[src/rtl/clock_pkg.sv]
// Shared constants and helpers for the time-keeping block: system states, key codes, offset bias and field steps.
// No logic, no latency.
// No flow control.
package clock_pkg;

   typedef enum logic [2:0] {
      S_INIT        = 3'd0,
      S_NORMAL      = 3'd1,
      S_PAUSED      = 3'd2,
      S_TUNING      = 3'd3,
      S_ALARMSET    = 3'd4,
      S_ALARMTUNING = 3'd5,
      S_ALARMING    = 3'd6
   } status_e;

   localparam logic [3:0] K_UP      = 4'b0001;
   localparam logic [3:0] K_DOWN    = 4'b0010;
   localparam logic [3:0] K_SEL     = 4'b0100;
   localparam logic [3:0] K_CONFIRM = 4'b1000;

   localparam int unsigned SEC_PER_DAY = 86400;

   // Offsets are biased so OFFSET_INIT means "no change"
   localparam logic [19:0]        OFFSET_INIT = 20'h7ffff;
   localparam logic [19:0]        MAX_DELTA   = 20'(SEC_PER_DAY - 1);
   localparam logic signed [20:0] MAX_DELTA_S = $signed({1'b0, MAX_DELTA});
   localparam logic [19:0]        OFFSET_MAX  = OFFSET_INIT + MAX_DELTA;
   localparam logic [19:0]        OFFSET_MIN  = OFFSET_INIT - MAX_DELTA;

   typedef enum logic [1:0] {
      FIELD_SEC  = 2'd0,
      FIELD_MIN  = 2'd1,
      FIELD_HOUR = 2'd2
   } field_e;

   localparam logic [19:0] STEP_SEC  = 20'd1;
   localparam logic [19:0] STEP_MIN  = 20'd60;
   localparam logic [19:0] STEP_HOUR = 20'd3600;

   function automatic logic [19:0] step_of(field_e f);
      case (f)
         FIELD_MIN:  return STEP_MIN;
         FIELD_HOUR: return STEP_HOUR;
         default:    return STEP_SEC;
      endcase
   endfunction

   function automatic field_e next_field(field_e f);
      case (f)
         FIELD_SEC: return FIELD_MIN;
         FIELD_MIN: return FIELD_HOUR;
         default:   return FIELD_SEC;
      endcase
   endfunction

endpackage

[src/rtl/offset_tuner_if.sv]
// Bundle of the tuner's key/status inputs and its offset/display outputs.
// No logic, no latency.
// No flow control; plain level and pulse signals.
interface offset_tuner_if;
   logic [2:0]  sys_status;
   logic [3:0]  neg_keys_filtered;
   logic [3:0]  keys_held;
   logic [19:0] offset;
   logic [1:0]  field_sel;
   logic        blink;
   logic        tuning;

   modport master (
      output sys_status, neg_keys_filtered, keys_held,
      input  offset, field_sel, blink, tuning
   );

   modport slave (
      input  sys_status, neg_keys_filtered, keys_held,
      output offset, field_sel, blink, tuning
   );
endinterface

[src/rtl/key_repeat.sv]
// Press-and-hold auto-repeat: turns a held UP/DOWN key into periodic step ticks.
// Ticks are combinational from registered state; first tick HOLD_CYCLES cycles after the pulse.
// No backpressure; release, a foreign held key or en low drops back to idle silently.
module key_repeat
   import clock_pkg::*;
#(
   parameter int unsigned HOLD_CYCLES   = 25_000_000,
   parameter int unsigned REPEAT_CYCLES = 5_000_000
) (
   input  logic       clk,
   input  logic       rst_n,
   input  logic       en,
   input  logic       up_pulse,
   input  logic       down_pulse,
   input  logic [3:0] keys_held,
   output logic       up_tick,
   output logic       down_tick
);

   typedef enum logic [1:0] {RPT_IDLE, RPT_WAIT, RPT_REPEAT} rpt_e;

   rpt_e        state_q, state_d;
   logic [31:0] cnt_q, cnt_d;
   logic        dir_q, dir_d;     // 1 = down
   logic        held_ok;
   logic        any_pulse;

   // Only the latched direction key may be held; anything else cancels the repeat
   assign held_ok   = (keys_held == (dir_q ? K_DOWN : K_UP));
   assign any_pulse = up_pulse | down_pulse;

   // State register
   always_ff @(posedge clk) begin
      if (!rst_n) begin
         state_q <= RPT_IDLE;
         cnt_q   <= '0;
         dir_q   <= 1'b0;
      end else begin
         state_q <= state_d;
         cnt_q   <= cnt_d;
         dir_q   <= dir_d;
      end
   end

   // Next state: a fresh pulse always restarts the hold wait with its own direction
   always_comb begin
      state_d = state_q;
      cnt_d   = cnt_q;
      dir_d   = dir_q;
      if (!en) begin
         state_d = RPT_IDLE;
         cnt_d   = '0;
      end else if (any_pulse) begin
         state_d = RPT_WAIT;
         cnt_d   = '0;
         dir_d   = down_pulse;
      end else begin
         case (state_q)
            RPT_WAIT: begin
               if (!held_ok) begin
                  state_d = RPT_IDLE;
                  cnt_d   = '0;
               end else if (cnt_q == HOLD_CYCLES - 1) begin
                  state_d = RPT_REPEAT;
                  cnt_d   = '0;
               end else begin
                  cnt_d = cnt_q + 32'd1;
               end
            end
            RPT_REPEAT: begin
               if (!held_ok) begin
                  state_d = RPT_IDLE;
                  cnt_d   = '0;
               end else if (cnt_q == REPEAT_CYCLES - 1) begin
                  cnt_d = '0;
               end else begin
                  cnt_d = cnt_q + 32'd1;
               end
            end
            default: begin
               state_d = RPT_IDLE;
               cnt_d   = '0;
            end
         endcase
      end
   end

   // Outputs: a tick fires on the terminal count while still validly held, never alongside a pulse
   always_comb begin
      logic tick;
      tick = en && !any_pulse && held_ok &&
             (((state_q == RPT_WAIT)   && (cnt_q == HOLD_CYCLES - 1)) ||
              ((state_q == RPT_REPEAT) && (cnt_q == REPEAT_CYCLES - 1)));
      up_tick   = tick && !dir_q;
      down_tick = tick &&  dir_q;
   end

endmodule

[src/rtl/offset_tuner.sv]
// Turns key events into a saturating, biased time offset with field select and blink for the display.
// Offset/field/blink update one cycle after the key pulse; tuning lags sys_status by one cycle.
// No backpressure; non-one-hot key pulses are dropped for that cycle.
module offset_tuner
   import clock_pkg::*;
#(
   parameter int unsigned HOLD_CYCLES   = 25_000_000,
   parameter int unsigned REPEAT_CYCLES = 5_000_000,
   parameter int unsigned BLINK_HALF    = 25_000_000
) (
   input  logic             clk,
   input  logic             rst_n,
   offset_tuner_if.slave    bus
);

   logic        tuning_q, tuning_d;
   logic [19:0] offset_q, offset_d;
   field_e      field_q, field_d;
   logic        blink_q, blink_d;
   logic [31:0] blink_cnt_q, blink_cnt_d;

   logic key_up_p, key_dn_p, key_sel_p, key_cf_p;
   logic up_tick, down_tick;
   logic edit;

   logic [19:0]        step_w;
   logic signed [20:0] delta, delta_up, delta_dn;
   logic [19:0]        off_up, off_dn;

   // Keys are only meaningful once the registered tuning flag is up
   assign key_up_p  = tuning_q && (bus.neg_keys_filtered == K_UP);
   assign key_dn_p  = tuning_q && (bus.neg_keys_filtered == K_DOWN);
   assign key_sel_p = tuning_q && (bus.neg_keys_filtered == K_SEL);
   assign key_cf_p  = tuning_q && (bus.neg_keys_filtered == K_CONFIRM);

   key_repeat #(
      .HOLD_CYCLES   (HOLD_CYCLES),
      .REPEAT_CYCLES (REPEAT_CYCLES)
   ) u_key_repeat (
      .clk        (clk),
      .rst_n      (rst_n),
      .en         (tuning_q && tuning_d),
      .up_pulse   (key_up_p),
      .down_pulse (key_dn_p),
      .keys_held  (bus.keys_held),
      .up_tick    (up_tick),
      .down_tick  (down_tick)
   );

   // Saturating step candidates, judged on the signed distance from the bias point
   always_comb begin
      step_w   = step_of(field_q);
      delta    = $signed({1'b0, offset_q}) - $signed({1'b0, OFFSET_INIT});
      delta_up = delta + $signed({1'b0, step_w});
      delta_dn = delta - $signed({1'b0, step_w});
      off_up   = (delta_up > MAX_DELTA_S)  ? OFFSET_MAX : offset_q + step_w;
      off_dn   = (delta_dn < -MAX_DELTA_S) ? OFFSET_MIN : offset_q - step_w;
   end

   // Next state for tuning flag, offset, field and blink
   always_comb begin
      tuning_d    = (bus.sys_status == S_TUNING) || (bus.sys_status == S_ALARMTUNING);
      offset_d    = offset_q;
      field_d     = field_q;
      blink_d     = blink_q;
      blink_cnt_d = blink_cnt_q;
      edit        = key_sel_p | key_up_p | key_dn_p | up_tick | down_tick;
      if (!tuning_d) begin
         offset_d    = OFFSET_INIT;
         field_d     = FIELD_SEC;
         blink_d     = 1'b0;
         blink_cnt_d = '0;
      end else if (!tuning_q) begin
         // Entering tuning: start from zero offset with the field lit
         offset_d    = OFFSET_INIT;
         field_d     = FIELD_SEC;
         blink_d     = 1'b1;
         blink_cnt_d = '0;
      end else begin
         if (key_cf_p) begin
            offset_d = OFFSET_INIT;
         end else if (key_sel_p) begin
            field_d = next_field(field_q);
         end else if (key_up_p || up_tick) begin
            offset_d = off_up;
         end else if (key_dn_p || down_tick) begin
            offset_d = off_dn;
         end
         // Any edit holds the blink on for a full half-period so the new value is seen
         if (edit) begin
            blink_d     = 1'b1;
            blink_cnt_d = '0;
         end else if (blink_cnt_q == BLINK_HALF - 1) begin
            blink_d     = ~blink_q;
            blink_cnt_d = '0;
         end else begin
            blink_cnt_d = blink_cnt_q + 32'd1;
         end
      end
   end

   // State registers
   always_ff @(posedge clk) begin
      if (!rst_n) begin
         tuning_q    <= 1'b0;
         offset_q    <= OFFSET_INIT;
         field_q     <= FIELD_SEC;
         blink_q     <= 1'b0;
         blink_cnt_q <= '0;
      end else begin
         tuning_q    <= tuning_d;
         offset_q    <= offset_d;
         field_q     <= field_d;
         blink_q     <= blink_d;
         blink_cnt_q <= blink_cnt_d;
      end
   end

   assign bus.offset    = offset_q;
   assign bus.field_sel = field_q;
   assign bus.blink     = blink_q;
   assign bus.tuning    = tuning_q;

endmodule

[src/flat_wrapper.sv]
// flat-port wrapper written by rule: the top's interface ports become plain ports
module offset_tuner_flat import clock_pkg::*;
#(
   parameter int unsigned HOLD_CYCLES   = 25_000_000,
   parameter int unsigned REPEAT_CYCLES = 5_000_000,
   parameter int unsigned BLINK_HALF    = 25_000_000
)
  (clk, rst_n, bus_sys_status, bus_neg_keys_filtered, bus_keys_held, bus_offset, bus_field_sel, bus_blink, bus_tuning);
  offset_tuner_if bus_i ();
  input  logic clk;
  input  logic rst_n;
  input wire logic [$bits(bus_i.sys_status)-1:0] bus_sys_status;
  input wire logic [$bits(bus_i.neg_keys_filtered)-1:0] bus_neg_keys_filtered;
  input wire logic [$bits(bus_i.keys_held)-1:0] bus_keys_held;
  output wire logic [$bits(bus_i.offset)-1:0] bus_offset;
  output wire logic [$bits(bus_i.field_sel)-1:0] bus_field_sel;
  output wire logic [$bits(bus_i.blink)-1:0] bus_blink;
  output wire logic [$bits(bus_i.tuning)-1:0] bus_tuning;
  assign bus_i.sys_status = bus_sys_status;
  assign bus_i.neg_keys_filtered = bus_neg_keys_filtered;
  assign bus_i.keys_held = bus_keys_held;
  assign bus_offset = bus_i.offset;
  assign bus_field_sel = bus_i.field_sel;
  assign bus_blink = bus_i.blink;
  assign bus_tuning = bus_i.tuning;
  offset_tuner #(.HOLD_CYCLES(HOLD_CYCLES), .REPEAT_CYCLES(REPEAT_CYCLES), .BLINK_HALF(BLINK_HALF)) u_core (.clk(clk), .rst_n(rst_n), .bus(bus_i));
endmodule
[config.mk]
export PLATFORM = asap7
export DESIGN_NAME = offset_tuner_flat
export DESIGN_NICKNAME = d
export VERILOG_FILES = /design/src/rtl/clock_pkg.sv /design/src/rtl/offset_tuner_if.sv /design/src/rtl/key_repeat.sv /design/src/rtl/offset_tuner.sv /design/src/flat_wrapper.sv
export SDC_FILE = /design/constraint.sdc
export NUM_CORES = 1
export LEC_CHECK = 0
export BUFFER_PORTS_ARGS = -buffer_cell BUFx3_ASAP7_75t_R
export CORE_ASPECT_RATIO = 0.7
export CORE_MARGIN = 0.5
export CORE_UTILIZATION = 59
export CORNER = WC
export CTS_CLUSTER_SIZE = 40
export DETAILED_ROUTE_END_ITERATION = 8
export PLACE_DENSITY = 0.79
export SYNTH_ARGS = -nofsm -noshare
export SYNTH_HDL_FRONTEND = slang
export SYNTH_SLANG_ARGS = --single-unit
export TNS_END_PERCENT = 100
[constraint.sdc]
# times in ps, capacitances in fF
create_clock -name clk -period 1247 [get_ports clk]
set_clock_uncertainty 5 [all_clocks]
set_input_delay 249.4 -clock clk [delete_from_list [all_inputs] [get_ports clk]]
set_output_delay 249.4 -clock clk [all_outputs]
set_load 2 [all_outputs]
Word level (Yosys, flattened, before mapping)
Cells that the tools add are included.
- register bits after elaboration: 91
- bits of input ports: 13
- output and inout bits: 24
- logic and storage cells: 100
- add/subtract/negate cells: 7
- order comparisons: 2
- eq/ne operators: 19
- multiplexer cells: 20
- bitwise operators: 12
- reductions and logical operators: 31
- operators by type and width (kind ; count):
    $mux W32 ; 4
    $mux W20 ; 4
    $add A32 B1 Y32 const B ; 2
    $eq A32 B25 Y1 const B ; 2
    $pmux W32 S2 ; 1
    $eq A32 B23 Y1 const B ; 1
    $pmux W12 S2 ; 1
    $add A21 B13 Y21 ; 1
    $gt A21 B18 Y1 const B ; 1
    $lt A21 B18 Y1 const B ; 1
    $sub A20 B19 Y21 const B ; 1
    $sub A21 B13 Y21 ; 1
    $add A20 B12 Y20 ; 1
    $sub A20 B12 Y20 ; 1
    $reduce_and A2 Y1 ; 7
    $logic_and A1 B1 Y1 ; 12
    $ne A3 B3 Y1 const B ; 3
    $mux W2 ; 4
    $pmux W2 S2 ; 2
    $not A1 Y1 ; 7
    $or A1 B1 Y1 ; 5
    $reduce_or A5 Y1 ; 1
    $eq A2 B1 Y1 const B ; 2
    $eq A2 B2 Y1 const B ; 2
    other kinds (17) ; 24

Logic depth before layout (Yosys ltp)
Gate-level depths: netlist (run 1).
- depth after elaboration: 12
- depth in mapped cells: 22

Modules after synthesis
Synthesis (run 1) repeated with hierarchy kept, for this count alone.
- cells, all modules: 883
- area, all modules: 105.370 µm²
- modules (own cells, without submodules) (module ; instances ; cells each ; area an instance (µm²) ; seq. area each (µm²)):
    offset_tuner ; 1 ; 663 ; 77.187 ; 16.330
    key_repeat ; 1 ; 220 ; 28.183 ; 10.206

Worst setup path before layout (run 1)
Ideal clock, no wire load.
- path type: flip-flop to flip-flop
- from: reg u_core.field_q[0] (netlist: u_core.bus.field_sel[0])
- to: reg u_core.offset_q[18] (netlist: u_core.bus.offset[18])
- library setup time: 28.3 ps
- data arrival time: 1005.7 ps
- required time: 1213.7 ps
- setup slack: 208.0 ps
- cell stages (with the launch flop): 23
- path buffers: 2
- clock period less this slack: 1039.0 ps
- path through: DFFHQNx1 > BUFx2 > INVx1 > AND2x2 > INVx1 > BUFx2 > FAx1 > INVx1 > OA21x2 > OA21x2 > FAx1 > INVx1 > OR4x1 > MAJx2 > AO22x1 > MAJx2 > NOR2x1 > NAND2x1 > OR3x1 > OR2x2 > XNOR2x2 > AND4x1 > OR4x1
- longest elaborated chain between the ends: 7
- elaborated cells between the ends (all ways): 13
- classes of those cells: add/sub (4); order compare (2); eq/ne (2); mux (5)
- ends and longest elaborated chain (item ; RTL line ; source):
    start: declaration ; offset_tuner.sv:18 ; field_e field_q, field_d;
    start signal: assignment ; offset_tuner.sv:113 ; field_q <= field_d;
    $eq A2 B2 Y1 or $eq A2 B1 Y1 (tied branches) ; clock_pkg.sv:41 ; case (f)
    $pmux W12 S2 * ; clock_pkg.sv:41 ;
    $sub A21 B13 Y21 ; offset_tuner.sv:55 ; delta_dn = delta - $signed({1'b0, step_w});
    $lt A21 B18 Y1 ; offset_tuner.sv:57 ; off_dn = (delta_dn < -MAX_DELTA_S) ? OFFSET_MIN : offset_q - step_w;
    $mux W20 ; offset_tuner.sv:57 ;
    $mux W20 ; offset_tuner.sv:86 ; end else if (key_dn_p || down_tick) begin
    $mux W20 * ; offset_tuner.sv:84 ; end else if (key_up_p || up_tick) begin
    end signal: assignment ; offset_tuner.sv:112 ; offset_q <= offset_d;
    end: declaration ; offset_tuner.sv:17 ; logic [19:0] offset_q, offset_d;
Mark *: on every way between the ends. The rest lies on a longest branch, timed or not. The select of a mux whose other input is x is not followed.
A chain may end at the register's enable or synchronous reset.

Final worst setup path (run 1)
Same ends and word-level chain as after synthesis.

==> flow_summary.toml, run 1 <==
[logic_synthesis]
synth_commonest_cells = "DFFHQNx1, AND3x1, NAND2x1"
synth-seq-cells = 91
yosysMostFrequentCell = "DFFHQNx1"
synth_flop_cell = "DFFHQNx1"
syn_area_um2 = 98.66
async_flop_share = 0
synth_area_leaders = "DFFHQNx1, XNOR2x2, AND3x1"
syn_avg_cell_area_um2 = 0.1202
synth_cells = 821
yosys.area.top_type_share = 0.2690
syn-num-nets = 839
yosysUniqueCellTypes = 37
synth_largest_area_cell = "DFFHQNx1"
synth_seq_area_share = 0.2690
ys.warnings.count = 1

[clock_network]
post-cts-setup-buffers = 0
cts_resized = 0
clk_path_buf_depth = 2
path_clk_slew_ps = 45
cts_tree = "built"
cts_hold_buf = 0
cts_buffers = 9
htreeDepth = 3
cts_root_buf = "BUFx4"
cts.sinks = 91
clock_latency_ps = 97

[sta]
relSlewSlack = 0.3402
fin_crit_sh = 0.8783
finalHoldViolations = 0
fmax_mhz = 913.1
rsz0062_at_grt = "no"
maxSlewViolCount = 0
tns_ps = 0
setup_violations = 0
min_period_ps = 1095
worst_pin_slew_ps = 211.1

[run]
maxCapViolations = 0

[power_and_ir_drop]
fin_total_pwr_mw = 0.1203
p_leak_nw = 1518
p_per_area_mw_per_mm2 = 1162
vdd_drop_max_v = 0.0008202

[route]
detail_route.first_pass.iterations = 4
wl_per_cell_um = 2.147
drt-m2-wl_um = 770
drt_iter0_drc = 215
top_layer = "M5"
wl_m4_um = 239
viasPerCell = 8.244
final_antenna_net_count = 0
dr_wl_m3_um = 926
vias = 7502
drt-total-wl_mm = 1.954
drc = 0

[floorplan]
start_util = 0.6088
die_x_um = 16.46
die_area_um2 = 194.5
core_um2 = 162.1
fp.dieH_um = 11.82
ios = 37
rows = 39

[place]
postPlaceCellArea_um2 = 101.0
numPortBuffers = 36
post-dp-hpwl_mm = 1.495
gp_congestion = 0.5887
dp.cells = 894

[cells_and_area]
fin_nets = 845
fill_cells = 832
antennaDiodeCount = 0
syn_to_final_growth_pct = 4.891
drive_gt1_frac = 0.3185
fin_util = 0.6386
design_area_um2 = 103.5
finalNonFillerCells = 910

[critical_path]
path_buf_inv = 4
arrival_ps = 1165
crit_path_cell_trace = "INVx1 > AND2x2 > INVx1 > FAx1 > INVx1 > AO221x1 > OA21x2 > FAx1 > INVx1 > OR4x1 > MAJx2 > AO22x1 > MAJx2 > NOR2x1 > NAND2x1 > OR3x1 > OR2x2 > XNOR2x2 > AND4x1 > OR4x1"
cpMostUsedCell = "INVx1"
max_stage_delay_ps = 122
start_kind = "flop"
critPathTopFamily = "simple AND/OR/NAND/NOR gates"
slowest_stage = "DFFHQNx1"
cp-end-kind = "flop"
cp.required_ps = 1317
crit_type = "reg2reg"
path_max_fanout = 13

[hold_path]
min_path_type = "reg2reg"

[global_routing]
grtUsageTotal = 0.1232
grt_max_degree = 33
grt_pass1_vias = 6832
grt_remaining_overflow = 0
grt_pass1_wl_mm = 3.164

[outcome]
outcome = "completed"
## layout make-up
type                    instances  area (µm²)  area share
flip-flops and latches         91       26.54      0.2564
well taps                      78       2.274     0.02198
inverters                      65       2.843     0.02747
multi-input cells             620       65.95      0.6372
clock inverters                 5      0.9769    0.009439
clock buffers                  11       1.473     0.01423
repair buffers                 40       3.441     0.03325
## worst min-delay path, stage by stage, from the launching register on
cell and delay (ps):
DFFHQNx1 86, NAND2x1 16, AND3x1 23
## metrics by stage
stage	hold WS (ps)	setup slack, ps
after global placement	91.88	198.2
after floorplan	88.78	208.0
after CTS	93.33	165.8
after detailed placement	91.82	171.8
after global routing	97.10	121.1
final	93.57	151.8
## report_power, final
part	internal, mW	switching (mW)	total, mW
Sequential	0.0675	0.000116	0.0678
Combinational	0.00236	0.00240	0.00599
Clock	0.0202	0.0261	0.0464
Total	0.0901	0.0286	0.120
## cells by family after synthesis
| group | count (synthesis) | share of synthesized area |
|---|---|---|
| buffers and inverters | 110 | 0.06266 |
| XOR/XNOR | 62 | 0.1008 |
| AO/OA/AOI/OAI | 187 | 0.2184 |
| flip-flops | 91 | 0.2690 |
| adder cells (fa/ha/maj) | 7 | 0.01300 |
| AND/OR/NAND/NOR | 364 | 0.3362 |
## per-layer routing
layer  global-route usage  vias up
M1                      -     2897
M2                 0.3155     4056
M3                 0.2413      507
M4                0.02929       42
M5                0.01385        0
M6                      0        0
M7                      0        -
## state kept, by name, indices dropped and copies added, names as in the netlist
register	cells
u_core.bus.tuning	1
u_core.blink_cnt_q	32
u_core.bus.blink	1
u_core.bus.field_sel	2
u_core.u_key_repeat.cnt_q	32
u_core.u_key_repeat.state_q	2
u_core.bus.offset	20
u_core.u_key_repeat.dir_q	1
## layout by cell type, fill, tap and decap left out, drive strengths merged, types with 8 or more instances in the layout
cell	count
AND2	47
AND3	82
AND4	19
AO21	54
AO221	13
AO32	8
AOI21	8
BUF	51
DFFHQN	91
INV	68
NAND2	70
NOR2	21
OA21	39
OA211	20
OAI21	22
OR2	29
OR3	58
OR4	19
OR5	9
XNOR2	48
XOR2	14
## final timing paths
check                                              from               endpoint  slack [ps]  depth (start not counted)
worst max register to register  u_core.bus.field_sel[0]  u_core.bus.offset[18]         152                         20
worst min register to register    u_core.blink_cnt_q[4]  u_core.blink_cnt_q[4]          94                          2
worst min-delay path              u_core.blink_cnt_q[4]  u_core.blink_cnt_q[4]          94                          2
worst max-delay path            u_core.bus.field_sel[0]  u_core.bus.offset[18]         152                         20
No activity file was read; power rests on OpenSTA's default activity.
==> run 2: changes to the inputs <==
--- a/config.mk
+++ b/config.mk
@@ -12,6 +12,7 @@
 export CORNER = WC
 export CTS_CLUSTER_SIZE = 40
 export DETAILED_ROUTE_END_ITERATION = 8
+export MAX_ROUTING_LAYER = M5
 export PLACE_DENSITY = 0.79
 export SYNTH_ARGS = -nofsm -noshare
 export SYNTH_HDL_FRONTEND = slang
==> flow_summary.toml, run 2 (synthesis results as in run 1) <==
[outcome]
outcome = "completed"

[sta]
finalHoldViolations = 0
fmax_mhz = 913.5
relSlewSlack = 0.3547
min_period_ps = 1095
tns_ps = 0
rsz0062_at_grt = "no"
setup_violations = 0
fin_hold_ws_ps = 93.18
fin_crit_sh = 0.8779
maxSlewViolCount = 0
worst_pin_slew_ps = 206.5

[cells_and_area]
drive_gt1_frac = 0.3185
syn_to_final_growth_pct = 5.009
finalNonFillerCells = 910
antennaDiodeCount = 0
mostFrequentLayoutCell = "DFFHQNx1"
fin_util = 0.6393
final_cell_mix = "DFFHQNx1, AND3x1, NAND2x1"
design_area_um2 = 103.6
fin_nets = 845
fill_cells = 811

[clock_network]
cts_resized = 0
cts.sinks = 91
cts_tree = "built"
clk_path_buf_depth = 2
cts_root_buf = "BUFx4"
path_clk_slew_ps = 46
cts_hold_buf = 0
clock_latency_ps = 99
post-cts-setup-buffers = 0
cts_buffers = 9
htreeDepth = 3

[critical_path]
path_max_fanout = 13
start_kind = "flop"
crit_type = "reg2reg"
r2r.worst_path.cells = 20
cp.required_ps = 1316
cp-end-kind = "flop"
arrival_ps = 1164

[global_routing]
grt_pass1_vias = 6811
grtUsageTotal = 0.1634
grt_pass1_wl_mm = 3.213
grt_remaining_overflow = 0
grt_max_degree = 33

[floorplan]
die_area_um2 = 194.5
die_x_um = 16.46
fp.dieH_um = 11.82
core_um2 = 162.1
start_util = 0.6088
ios = 37
rows = 39

[route]
wl_per_cell_um = 2.159
detail_route.first_pass.iterations = 4
drt-total-wl_mm = 1.965
viasPerCell = 8.235
drt_iter0_drc = 258
vias = 7494
final_antenna_net_count = 0
drc = 0

[place]
dp.cells = 894
gp_congestion = 0.6069
numPortBuffers = 36
postPlaceCellArea_um2 = 101.0
post-dp-hpwl_mm = 1.508

[power_and_ir_drop]
p_per_area_mw_per_mm2 = 1173
vdd_drop_max_v = 0.0008392
p_leak_nw = 1520

[hold_path]
min_path_type = "reg2reg"
hold_path_depth = 2

[run]
maxCapViolations = 0
## run 2: path summary, 6_finish.rpt
check	to	start	slack, ps
setup / recovery	u_core.bus.offset[18]	u_core.bus.field_sel[0]	152
hold reg to reg	u_core.blink_cnt_q[4]	u_core.blink_cnt_q[4]	93
setup reg to reg	u_core.bus.offset[18]	u_core.bus.field_sel[0]	152
hold / removal	u_core.blink_cnt_q[4]	u_core.blink_cnt_q[4]	93
## run 2: layout make-up
cell class	instances	area (µm²)	share of cell area
tap	78	2.274	0.02195
inverter	65	2.843	0.02744
clock inverter	5	1.006	0.009710
timing repair buffer	40	3.441	0.03321
clock buffer	11	1.560	0.01506
sequential	91	26.54	0.2561
multi-input combinational	620	65.95	0.6365
## run 2: routing by layer
layer | track usage | vias to the layer above | routed length, µm | part of all wire
M1 | - | 2897 | - | -
M2 | 0.3267 | 4067 | 777 | 0.40
M3 | 0.2442 | 494 | 940 | 0.48
M4 | 0.02745 | 36 | 227 | 0.12
M5 | 0.01298 | 0 | 18 | 0.0092
M6 | - | 0 | 0 | 0
M7 | - | - | 0 | 0
## run 2: report_power, final
part | leakage, nW | switching [mW] | internal (mW)
Sequential | 244 | 0.000118 | 0.0675
Clock | 39.3 | 0.0260 | 0.0217
Combinational | 1240 | 0.00240 | 0.00236
Total | 1520 | 0.0285 | 0.0916
## run 2: metrics by stage
step	power (mW)	worst slack, ps
2_1_floorplan	0.07547	208.0
6_report	0.1216	152.3
3_5_place_dp	0.07680	174.1
4_1_cts	0.1216	164.4
3_3_place_gp	0.07671	198.1
5_1_grt	0.1237	118.9
## run 2: worst max-delay path, cell delays in order, from the launching register on
cell and delay [ps]:
DFFHQNx1 124, INVx1 60, AND2x2 68, INVx1 38, FAx1 54, INVx1 30
OA21x2 41, OA21x2 40, FAx1 57, INVx1 27, OR4x1 76, MAJx2 52
AO22x1 50, MAJx2 54, NOR2x1 31, NAND2x1 40, OR3x1 60, OR2x2 45
XNOR2x2 45, AND4x1 45, OR4x1 27
==> run 3: changes to the inputs <==
--- a/config.mk
+++ b/config.mk
@@ -5,15 +5,15 @@
 export SDC_FILE = /design/constraint.sdc
 export NUM_CORES = 1
 export LEC_CHECK = 0
-export BUFFER_PORTS_ARGS = -buffer_cell BUFx3_ASAP7_75t_R
 export CORE_ASPECT_RATIO = 0.7
 export CORE_MARGIN = 0.5
 export CORE_UTILIZATION = 59
 export CORNER = WC
 export CTS_CLUSTER_SIZE = 40
 export DETAILED_ROUTE_END_ITERATION = 8
+export DONT_BUFFER_PORTS = 1
 export MAX_ROUTING_LAYER = M5
-export PLACE_DENSITY = 0.79
+export PLACE_DENSITY = 0.77
 export SYNTH_ARGS = -nofsm -noshare
 export SYNTH_HDL_FRONTEND = slang
 export SYNTH_SLANG_ARGS = --single-unit
==> flow_summary.toml, run 3 (synthesis results as in run 1) <==
[critical_path]
crit_cells = 20
crit_path_cell_trace = "INVx1 > AND2x2 > INVx1 > FAx1 > INVx1 > AO221x1 > OA21x2 > FAx1 > INVx1 > OR4x1 > MAJx2 > AO22x1 > MAJx2 > NOR2x1 > NAND2x1 > OR3x1 > OR2x2 > XNOR2x2 > AND4x1 > OR4x1"
r2r.worst_path.cells = 20
max_stage_delay_ps = 124
path_max_fanout = 13
cp.required_ps = 1319
path_buf_inv = 4
rrSetupSlack_ps = 136
r2r_end = "u_core.bus.offset[18]"
crit_type = "reg2reg"
cp-end-kind = "flop"
critPathTopFamily = "simple AND/OR/NAND/NOR gates"
arrival_ps = 1183
slowest_stage = "DFFHQNx1"
rr_startpoint = "u_core.bus.field_sel[0]"
crit_start = "u_core.bus.field_sel[0]"
cpMostUsedCell = "INVx1"
cp-endpoint = "u_core.bus.offset[18]"
start_kind = "flop"

[clock_network]
cts.sinks = 91
htreeDepth = 3
cts_buffers = 9
clk_path_buf_depth = 2
path_clk_slew_ps = 46
cts_root_buf = "BUFx4"
cts_tree = "built"
cts_hold_buf = 0
post-cts-setup-buffers = 0
cts_resized = 0
clock_latency_ps = 99

[sta]
fmax_mhz = 900.2
min_period_ps = 1111
finalHoldViolations = 0
fin_crit_sh = 0.8908
rsz0062_at_grt = "no"
layout_setup_ws_ps = 136.2
maxSlewViolCount = 0
setup_violations = 0
relSlewSlack = 0.3320
tns_ps = 0
worst_pin_slew_ps = 213.8

[floorplan]
core_um2 = 162.1
rows = 39
ios = 37
fp.dieH_um = 11.82
die_area_um2 = 194.5
die_x_um = 16.46
start_util = 0.6088

[global_routing]
grt_pass1_wl_mm = 3.125
grt_max_degree = 33
grt_remaining_overflow = 0
grt_pass1_vias = 6662
grtUsageTotal = 0.1601

[power_and_ir_drop]
p_leak_nw = 1448
p_comb_frac = 0.040
p_switching_mw = 0.02865
swShare = 0.2301
p_seq_frac = 0.545
p_clk_frac = 0.415
p_per_area_mw_per_mm2 = 1237
vdd_drop_max_v = 0.0006323
fin_total_pwr_mw = 0.1245
internal_power_mw = 0.09439

[route]
drt-m2-wl_um = 787
dr_wl_m3_um = 924
vias = 7366
drt-total-wl_mm = 1.969
detail_route.first_pass.iterations = 4
viasPerCell = 8.428
final_antenna_net_count = 0
drc = 0
wl_m4_um = 228
drt_iter0_drc = 282
wl_per_cell_um = 2.253

[outcome]
outcome = "completed"

[place]
numPortBuffers = 0
post-dp-hpwl_mm = 1.500
dp_slack_ps = 153.3
postPlaceCellArea_um2 = 97.89
gp_congestion = 0.6082

[cells_and_area]
antennaDiodeCount = 0
final_cell_mix = "DFFHQNx1, AND3x1, NAND2x1"
syn_to_final_growth_pct = 2.024
mostFrequentLayoutCell = "DFFHQNx1"
fin_nets = 809
design_area_um2 = 100.7
drive_gt1_frac = 0.2877

[hold_path]
min_path_type = "reg2reg"

[run]
maxCapViolations = 0
## run 3: metal layers
metal  track usage  vias up  share of wire
M1               -     2825              -
M2          0.3138     4015           0.40
M3          0.2372      477           0.47
M4         0.03359       49           0.12
M5         0.01515        0          0.015
M6               -        0              0
M7               -        -              0
## run 3: area by class of cell
type,instances,area [µm²]
well taps,78,2.274
fillers,849,61.40
clock inverters,5,0.9769
repair buffers,4,0.2916
inverters,65,2.843
clock buffers,11,1.793
multi-input cells,620,65.95
flip-flops and latches,91,26.54
## run 3: metrics by stage
stage / utilization / instances / hold slack [ps]
floorplan: - / 821 / 88.78
detailed placement: 0.6040 / 858 / 92.18
CTS: 0.6211 / 874 / 93.60
finish: 0.6211 / 874 / 93.25
global route: 0.6211 / 874 / 96.02
global placement: 0.6040 / 858 / 91.59
## run 3: worst reg2reg max path, stage delays in order, from the launching register on
cell and delay, ps:
DFFHQNx1 124, INVx1 74, AND2x2 73, INVx1 39, FAx1 58, INVx1 30, AO221x1 51, OA21x2 31
FAx1 57, INVx1 26, OR4x1 75, MAJx2 52, AO22x1 51, MAJx2 55, NOR2x1 30, NAND2x1 40
OR3x1 61, OR2x2 45, XNOR2x2 44, AND4x1 44, OR4x1 26
## run 3: power by group through the flow
| stage | sequential [mW] | combinational, mW | clock, mW |
|---|---|---|---|
| after CTS | 0.0679 | 0.00491 | 0.0517 |
| after detailed placement | 0.0709 | 0.00490 | 0 |
| after global placement | 0.0709 | 0.00485 | 0 |
| final | 0.0679 | 0.00497 | 0.0517 |
| after global routing | 0.0679 | 0.00510 | 0.0536 |
| after floorplan | 0.0708 | 0.00463 | 0 |
## run 3: worst min path at each step
| stage | start | end | slack [ps] | depth (start not counted) |
|---|---|---|---|---|
| CTS | u_core.blink_cnt_q[4] | u_core.blink_cnt_q[4] | 94 | 2 |
| global route | u_core.blink_cnt_q[4] | u_core.blink_cnt_q[4] | 96 | 2 |
| global placement | u_core.u_key_repeat.cnt_q[4] | u_core.u_key_repeat.cnt_q[4] | 92 | 2 |
| detailed placement | u_core.blink_cnt_q[4] | u_core.blink_cnt_q[4] | 92 | 2 |
| finish | u_core.blink_cnt_q[4] | u_core.blink_cnt_q[4] | 93 | 2 |
| floorplan | u_core.blink_cnt_q[4] | u_core.blink_cnt_q[4] | 89 | 2 |
